[config.mk]
export PLATFORM = asap7
export DESIGN_NAME = fb_fetch_scheduler
export DESIGN_NICKNAME = d
export VERILOG_FILES = /design/src/rtl/fb_fetch_scheduler.sv
export SDC_FILE = /design/constraint.sdc
export NUM_CORES = 1
export LEC_CHECK = 0
export ABC_AREA = 1
export CELL_PAD_IN_SITES_DETAIL_PLACEMENT = 0
export CELL_PAD_IN_SITES_GLOBAL_PLACEMENT = 1
export CORE_MARGIN = 3
export CORE_UTILIZATION = 55
export CORNER = WC
export CTS_CLUSTER_DIAMETER = 50
export DETAILED_ROUTE_END_ITERATION = 10
export DONT_BUFFER_PORTS = 1
export GPL_ROUTABILITY_DRIVEN = 0
export PLACE_DENSITY = 0.87
export SLEW_MARGIN = 20
export SYNTH_ARGS = -nofsm -noshare
export SYNTH_HDL_FRONTEND = slang
export SYNTH_SLANG_ARGS = --single-unit
[constraint.sdc]
# times in ps, capacitances in fF
create_clock -name clk -period 1170 [get_ports clk]
set_input_delay 58.5 -clock clk [delete_from_list [all_inputs] [get_ports clk]]
set_output_delay 58.5 -clock clk [all_outputs]
set_load 0.5 [all_outputs]
[src/rtl/fb_fetch_scheduler.sv]
`timescale 1ns/1ps
`default_nettype none
// ============================================================================
// Module   : fb_fetch_scheduler
// Purpose  : Frame-buffer arbiter. Display prefetch has priority; draw writes
//            use every spare cycle.
// Revision : 1.0 - initial release
// ============================================================================
module fb_fetch_scheduler #(
    parameter int DATA_W      = 12,
    parameter int ADDR_W      = 19,
    parameter int FRAME_WORDS = 307200,
    parameter int FIFO_DEPTH  = 16
) (
    input  logic              clk,
    input  logic              rst_,
    input  logic              en_fetching,
    input  logic              active_video,
    output logic [DATA_W-1:0] current_pixel,
    input  logic              draw_req,
    input  logic [ADDR_W-1:0] draw_addr,
    input  logic [DATA_W-1:0] draw_data,
    output logic              draw_gnt,
    output logic [ADDR_W-1:0] mem_addr,
    output logic              mem_rd_en,
    output logic              mem_wr_en,
    output logic [DATA_W-1:0] mem_wdata,
    input  logic [DATA_W-1:0] mem_rdata,
    output logic              underflow
);

    localparam int                c_PTR_W     = $clog2(FIFO_DEPTH);
    localparam int                c_CNT_W     = c_PTR_W + 1;
    localparam logic [ADDR_W-1:0] c_LAST_ADDR = ADDR_W'(FRAME_WORDS - 1);
    localparam logic [c_CNT_W:0]  c_DEPTH     = (c_CNT_W + 1)'(FIFO_DEPTH);

    typedef enum logic [1:0] {
        ST_IDLE  = 2'd0,
        ST_FETCH = 2'd1,
        ST_DONE  = 2'd2
    } state_t;

    state_t              r_state;
    state_t              w_state_nxt;
    logic [DATA_W-1:0]   r_fifo [FIFO_DEPTH];
    logic [c_PTR_W-1:0]  r_wr_ptr;
    logic [c_PTR_W-1:0]  r_rd_ptr;
    logic [c_CNT_W-1:0]  r_count;
    logic                r_pending;
    logic [ADDR_W-1:0]   r_rd_addr;
    logic                r_underflow;

    logic                w_empty;
    logic                w_pop;
    logic                w_push;
    logic                w_rd;
    logic                w_wr;
    logic [c_CNT_W:0]    w_level;

    // The first read must go out in the first en_fetching cycle, so the
    // fetch decision looks at en_fetching directly rather than waiting for
    // the state register to leave IDLE.
    assign w_empty = (r_count == '0);
    assign w_pop   = active_video && !w_empty;
    assign w_push  = r_pending && en_fetching;
    assign w_level = {1'b0, r_count} + (c_CNT_W + 1)'(r_pending) - (c_CNT_W + 1)'(w_pop);
    assign w_rd    = rst_ && en_fetching && (r_state != ST_DONE) && (w_level < c_DEPTH);
    assign w_wr    = rst_ && draw_req && !w_rd;

    always_comb begin
        w_state_nxt   = r_state;
        mem_rd_en     = w_rd;
        mem_wr_en     = w_wr;
        draw_gnt      = w_wr;
        mem_addr      = '0;
        mem_wdata     = '0;
        current_pixel = '0;
        if (!en_fetching) begin
            w_state_nxt = ST_IDLE;
        end else if (r_state != ST_DONE) begin
            w_state_nxt = (w_rd && (r_rd_addr == c_LAST_ADDR)) ? ST_DONE : ST_FETCH;
        end
        if (w_rd) begin
            mem_addr = r_rd_addr;
        end else if (w_wr) begin
            mem_addr  = draw_addr;
            mem_wdata = draw_data;
        end
        if (!w_empty) begin
            current_pixel = r_fifo[r_rd_ptr];
        end
    end

    assign underflow = r_underflow;

    always_ff @(posedge clk or negedge rst_) begin
        if (!rst_) begin
            r_state     <= ST_IDLE;
            r_wr_ptr    <= '0;
            r_rd_ptr    <= '0;
            r_count     <= '0;
            r_pending   <= 1'b0;
            r_rd_addr   <= '0;
            r_underflow <= 1'b0;
        end else begin
            r_state <= w_state_nxt;
            if (!en_fetching) begin
                // Frame abort: any read still in flight is dropped here.
                r_wr_ptr  <= '0;
                r_rd_ptr  <= '0;
                r_count   <= '0;
                r_pending <= 1'b0;
                r_rd_addr <= '0;
            end else begin
                r_pending <= w_rd;
                if (w_rd && (r_rd_addr != c_LAST_ADDR)) begin
                    r_rd_addr <= r_rd_addr + ADDR_W'(1);
                end
                if (w_push) begin
                    r_wr_ptr <= r_wr_ptr + c_PTR_W'(1);
                end
                if (w_pop) begin
                    r_rd_ptr <= r_rd_ptr + c_PTR_W'(1);
                end
                if (w_push && !w_pop) begin
                    r_count <= r_count + c_CNT_W'(1);
                end else if (!w_push && w_pop) begin
                    r_count <= r_count - c_CNT_W'(1);
                end
            end
            if (active_video && w_empty) begin
                r_underflow <= 1'b1;
            end
        end
    end

    always_ff @(posedge clk) begin
        if (w_push) begin
            r_fifo[r_wr_ptr] <= mem_rdata;
        end
    end

endmodule
`default_nettype wire

==> metrics.txt, run 1 <==
Setup Viol. Count Final 0; final hold vios 0; worst-margin pin slew 242 ps; Initial Util 0.560; Synth Instances 1,270; setup slack, reg-to-reg around 330 ps; dpl cells 1,344; Simple-Gate Fraction of Synth Area 0.227; Final Net Count about 1,400; detail-routed via count per cell 7.80; CTS Root Cell BUFx4; Die Span X roughly 23 um; Hold Path End r_fifo[1][1]$_DFFE_PP_; capture point of the worst reg-to-reg path r_rd_addr[13]$_DFFE_PN0P_; total clock sinks 228; Layout fillers 1,590; CTS tree done; beginning of the worst hold path mem_rdata[1]; Skew-Pair Late Insertion Delay 150 ps; Worst Path Required 1112 ps; Pwr per Cell Area 3280 mW/mm^2; Final min period 891 ps; Post-CTS Resized 0; multi-input logic area ~84 um^2; crit path kind register to output port; setup tns final 0 ps; Leakage 2160 nW; detailed-route wire length roughly 3800 um; CP Capture Type output port; io pins 95; vias in the first global route 10,300; TritonCTS Buffers 30; antenna viol nets, final 0; max_slew headroom 0.245; worst-path fanout max 33; fmax 1120 MHz; Clock transition at path regs 23 ps; fin cells 1,456; chip height 23.3 um; core area 294 um^2; register area share after synthesis 0.423; Synth Register Bits 228; number of distinct library cells after synthesis 34; main combinational cell family by area after synthesis compound AO/OA/AOI/OAI gates; CTS Hold Bufs 48; dpl hpwl 2540 um; number of max-cap violations 0; global route total overflow 0; ys flop type DFFHQNx1; Hold Path Depth 3; peak supply drop 1.37 mV; RSZ-0062 raised after global routing no; Avg WL per Cell roughly 2.6 um; Final Cycle Share 0.761; drt drc 0; Reg2Reg Launch Point r_count[4]$_DFFE_PN0P_; via count 11,400; post-synthesis xor/xnor area fraction 0.0146; worst-case reg-to-reg path depth 13; Synth Area per Inst 0.130 um^2; YS warnings 1; PortBufs 0; setup bufs post-CTS 0; Async S/R FF share, synth 0.158; Reg area 69.6 um^2; Longest Clk Path Bufs 3; compound-gate portion of the synthesized area 0.266; global-route total usage across every layer 0.0810; first-pass GRT wire length 5690 um; clk_skew ~15 ps; # H-tree levels 1; Adder-Cell Fraction of Synth Area 0.000797; die area 543 um^2; outcome complete, no violations; Final Power a little under 0.6 mW; Hold Crit Class primary input to register; area grow syn2layout 7.04%; drt first pass iters 4; Worst EP arrival 832 ps; final max-slew violation count 0; Worst Setup Start Kind register; largest net degree at the start of global routing 86; Row Count 63; mapped cell area ~160 um^2; 1st-iter DRT viols 306; Diodes inserted 0; layout cell share with drive strength beyond 1 0.194
[layout make-up]
cell class	count	share of cell area
timing repair buffer	87	0.0384
tie	36	0.00893
inverter	50	0.0130
clock buffer	52	0.0468
multi-input combinational	873	0.475
clock inverter	4	0.00165
tap	126	0.0208
sequential	228	0.395
[layer usage]
metal	routed length [um]	up-vias	GRT usage	part of all wire
M7	0	-	0	0
M6	0	0	0	0
M5	180	0	0.0199	0.047
M4	359	124	0.0230	0.095
M3	1890	596	0.174	0.50
M2	1360	6271	0.174	0.36
M1	-	4359	-	-
[Yosys cell counts, types with 14 or more instances]
| library cell | count | area (um^2) |
|---|---|---|
| AND2x2 | 19 | 1.66 |
| AND3x1 | 31 | 2.71 |
| AO21x1 | 322 | 28.2 |
| AO221x1 | 24 | 3.50 |
| AOI21x1 | 29 | 3.38 |
| BUFx2 | 111 | 8.09 |
| DFFASRHQNx1 | 36 | 13.6 |
| DFFHQNx1 | 192 | 56.0 |
| INVx1 | 47 | 2.06 |
| NAND2x1 | 40 | 3.50 |
| NOR2x1 | 231 | 20.2 |
| OA211x2 | 50 | 5.83 |
| OAI21x1 | 14 | 1.63 |
| OR3x1 | 53 | 4.64 |
| XOR2x2 | 14 | 2.25 |
[power by group]
group / internal [mW] / switching (mW)
clock: 0.105 / 0.0681
sequential: 0.200 / 0.0153
combinational: 0.0809 / 0.107
[state kept, by name (all words and copies together), names as in the netlist]
signal / flops
underflow: 1
r_rd_ptr: 4
r_wr_ptr: 4
r_count: 5
r_pending: 1
r_fifo: 192
r_state: 2
r_rd_addr: 19
[cell usage in the layout (no fill, tap or decap), drive strengths merged, types with 7 or more instances in the layout]
master     synthesis  final
AO21             322    322
NOR2             234    234
DFFHQN           192    192
BUF              118    139
INV               50     54
OR3               53     53
NAND2             52     52
OA211             50     50
DFFASRHQN         36     36
TIEHI              1     36
AND3              33     33
AOI21             29     29
AO221             24     24
AND2              19     19
XOR2              14     14
OAI21             14     14
NAND3              8      8
OA21               7      7
[how the worst max path moves through the flow]
stage                                 startpoint                         to  depth (start not counted)
after floorplan           r_count[4]$_DFFE_PN0P_               mem_addr[10]                         11
after detailed placement  r_count[4]$_DFFE_PN0P_  r_rd_addr[14]$_DFFE_PN0P_                         13
after CTS                 r_count[4]$_DFFE_PN0P_               mem_wdata[8]                         11
after global routing      r_count[4]$_DFFE_PN0P_               mem_wdata[8]                         11
after global placement    r_count[4]$_DFFE_PN0P_  r_rd_addr[13]$_DFFE_PN0P_                         13
final                     r_count[4]$_DFFE_PN0P_               mem_wdata[3]                         11
[cell families after synthesis]
kind of cell / count (synthesis)
adder cells (fa/ha/maj): 1
AO/OA/AOI/OAI: 450
AND/OR/NAND/NOR: 407
buffers and inverters: 168
other: 1
XOR/XNOR: 15
flip-flops: 228
[worst max-delay path, stage by stage, from the launching register on]
cell         delay (ps)
DFFASRHQNx1         116
INVx1                55
NOR3x1               37
BUFx2                79
OAI21x1              51
AOI21x1              29
OAI21x1              36
NAND2x1              20
AOI21x1              18
BUFx2                73
NOR2x2               95
AND2x2               60
[per-stage QoR]
step	hold slack (ps)	instance area (um^2)	setup slack, ps	util
floorplan	30.3	166	616	-
global placement	33.0	163	361	0.554
detailed placement	33.1	164	347	0.556
CTS	0.502	176	278	0.597
global route	0.916	176	236	0.600
finish	8.14	176	279	0.600
(Power assumes the default switching activity.)
==> inputs of run 2 (changes only) <==
CORE_UTILIZATION = 51   (was 55)
PLACE_DENSITY = 0.82   (was 0.87)
clock period = 890 ps   (was 1170 ps; I/O delays follow)
==> run 2 against run 1 <==
Die area up 5.8%; worst setup slack worse by 230 ps; utilization down 4.0 points; sequential cell count unchanged; via count up 0.64%; sequential share of layout area about the same; total power up 27%; count of clock-buffer cells in the layout down 2; cell count up 1.3%; register-to-register slack worse by 130 ps; clock power up 14%; worst hold slack better by 1.6 ps; critical endpoint is now draw_gnt.
==> metrics.txt, run 2 (synthesis results as in run 1) <==
dpl hpwl 2380 um; Die Span X 24.0 um; setup slack, reg-to-reg 205 ps; clock network fraction of design power 0.268; TritonCTS Buffers 28; Top cell by count, worst path AOI21x1; Pwr per Cell Area 4150 mW/mm^2; Largest regs r_fifo: 192 flops, r_rd_addr: 19 flops, r_count: 5 flops; antenna viol nets, final 0; Final Cycle Share 0.948; chip height 24.0 um; Worst Path Required 846 ps; most frequent cells in the layout AO21x1, NOR2x1, DFFHQNx1, BUFx2, OR3x1; Initial Util 0.524; Final min period 844 ps; delay-heaviest family, CP simple AND/OR/NAND/NOR gates; Max stage delay on crit path 132 ps; number of max-cap violations 0; largest net degree at the start of global routing 65; global route total overflow 0; Final Net Count between 1,000 and 1,500; max_slew headroom 0.237; Setup Viol. Count Final 0; most common library cell in the layout ignoring fill and taps AO21x1; layout cell share with drive strength beyond 1 0.203; most flop-heavy register r_fifo; CTS Root Cell BUFx4; Row Count 65; Worst Setup Start Kind register; via count 11,400; Worst EP arrival 799 ps; Leakage 2130 nW; fmax 1190 MHz; Hold Path End r_fifo[13][10]$_DFFE_PP_; Sequential Power Share 0.386; Psw about 0.25 mW; worst-case reg-to-reg path depth 11; setup bufs post-CTS 0; peak supply drop 1.70 mV; Hold Path Depth 4; CP Capture Type output port; global-route total usage across every layer 0.0753; # H-tree levels 1; Avg WL per Cell 2.55 um; switching share of total power 0.337; die area ~570 um^2; clk_skew 7.72 ps; Skew-Pair Late Insertion Delay roughly 140 ps; Comb pwr share 0.345; worst-path fanout max 32; slowest CP cell DFFASRHQNx1; Cell Int Power 0.483 mW; final hold vios 0; Diodes inserted 0; detail-routed via count per cell 7.74; Hold Crit Class primary input to register; outcome complete, no violations; first-pass GRT wire length 5700 um; area grow syn2layout 6.96%; Layout fillers 1,651; CTS tree done; core area 315 um^2; buffers and inverters on the worst path 1; PortBufs 0; drt drc 0; setup tns final 0 ps; capture point of the worst reg-to-reg path r_rd_addr[3]$_DFFE_PN0P_; Longest Clk Path Bufs 3; Final Power between 0.7 and 0.8 mW; io pins between 90 and 100; vias in the first global route just over 10,000; crit path kind register to output port; Place WS 202 ps; drt first pass iters 4; RSZ-0062 raised after global routing no; worst-margin pin slew approximately 240 ps; final max-slew violation count 0; final setup margin around 46 ps; Reg2Reg Launch Point r_count[3]$_DFFE_PN0P_; total clock sinks 228; Clock transition at path regs ~24 ps; crit path cell chain NAND2x2 -> NOR2x1 -> AOI21x1 -> NAND2x1 -> AOI21x1 -> AOI21x1 -> NAND2x1 -> AOI21x1 -> NOR2x2 -> BUFx2; beginning of the worst hold path mem_rdata[10]; 1st-iter DRT viols approximately 290; final core occ 0.560; detailed-route wire length 3770 um; Largest register FFs 192
==> run 2: cell count changes in the layout (fill, tap and decap cells not counted), moves of 3 or more <==
cell,delta
BUFx2,+26
BUFx24,-3
BUFx4f,-6
INVx3,-3
==> run 2: worst max-delay path by stage <==
| stage | start | cells past startpoint | slack (ps) | endpoint |
|---|---|---|---|---|
| 3_3_place_gp | r_count[3]$_DFFE_PN0P_ | 11 | 217 | r_rd_addr[17]$_DFFE_PN0P_ |
| 5_1_grt | r_count[3]$_DFFE_PN0P_ | 10 | 2 | mem_wdata[8] |
| 4_1_cts | r_count[3]$_DFFE_PN0P_ | 10 | 43 | draw_gnt |
| 6_report | r_count[3]$_DFFE_PN0P_ | 10 | 46 | draw_gnt |
| 2_1_floorplan | r_rd_addr[0]$_DFFE_PN0P_ | 12 | 342 | r_rd_addr[11]$_DFFE_PN0P_ |
| 3_5_place_dp | r_count[3]$_DFFE_PN0P_ | 10 | 202 | draw_gnt |
==> run 2: metrics by stage <==
step,cell area [um^2],std cells,hold WS [ps]
after detailed placement,163,1346,19.1
final,176,1475,9.73
after global routing,176,1475,2.62
after floorplan,166,1305,16.3
after global placement,163,1346,19.2
after CTS,176,1473,0.420
==> run 2: what timing repair did <==
item                                   CTS  global route
hold buffers                            76             2
endpoints found under the hold margin  263            24
setup endpoints to repair                0             3
==> run 2: routing by layer <==
layer	track usage	part of all wire	routed length, um
M3	0.154	0.49	1840
M5	0.0188	0.042	159
M7	0	0	0
M4	0.0197	0.091	342
M6	0	0	0
M2	0.171	0.38	1420
==> run 2: worst register-to-register path: cells and delay by family (launching register included) <==
| kind | cells | stage delay, ps |
|---|---|---|
| DFF | 1 | 136 |
| and+or+nand+nor | 6 | 206 |
| AOI/OAI and AO/OA | 5 | 309 |
==> run 2: final cells by class <==
type	count	area, um^2	area share
flip-flops and latches	228	69.6	0.395
inverters	50	2.29	0.0130
repair buffers	107	8.00	0.0454
clock buffers	50	7.00	0.0397
multi-input cells	873	83.8	0.476
tie cells	36	1.57	0.00894
well taps	130	3.79	0.0215
clock inverters	1	0.0729	0.000414
==> run 2: power groups by stage <==
stage	registers [mW]	logic [mW]	clock network, mW
after floorplan	0.285	0.217	0
after global placement	0.290	0.242	0
after detailed placement	0.290	0.243	0
after CTS	0.283	0.256	0.198
after global routing	0.284	0.268	0.206
final	0.283	0.253	0.197
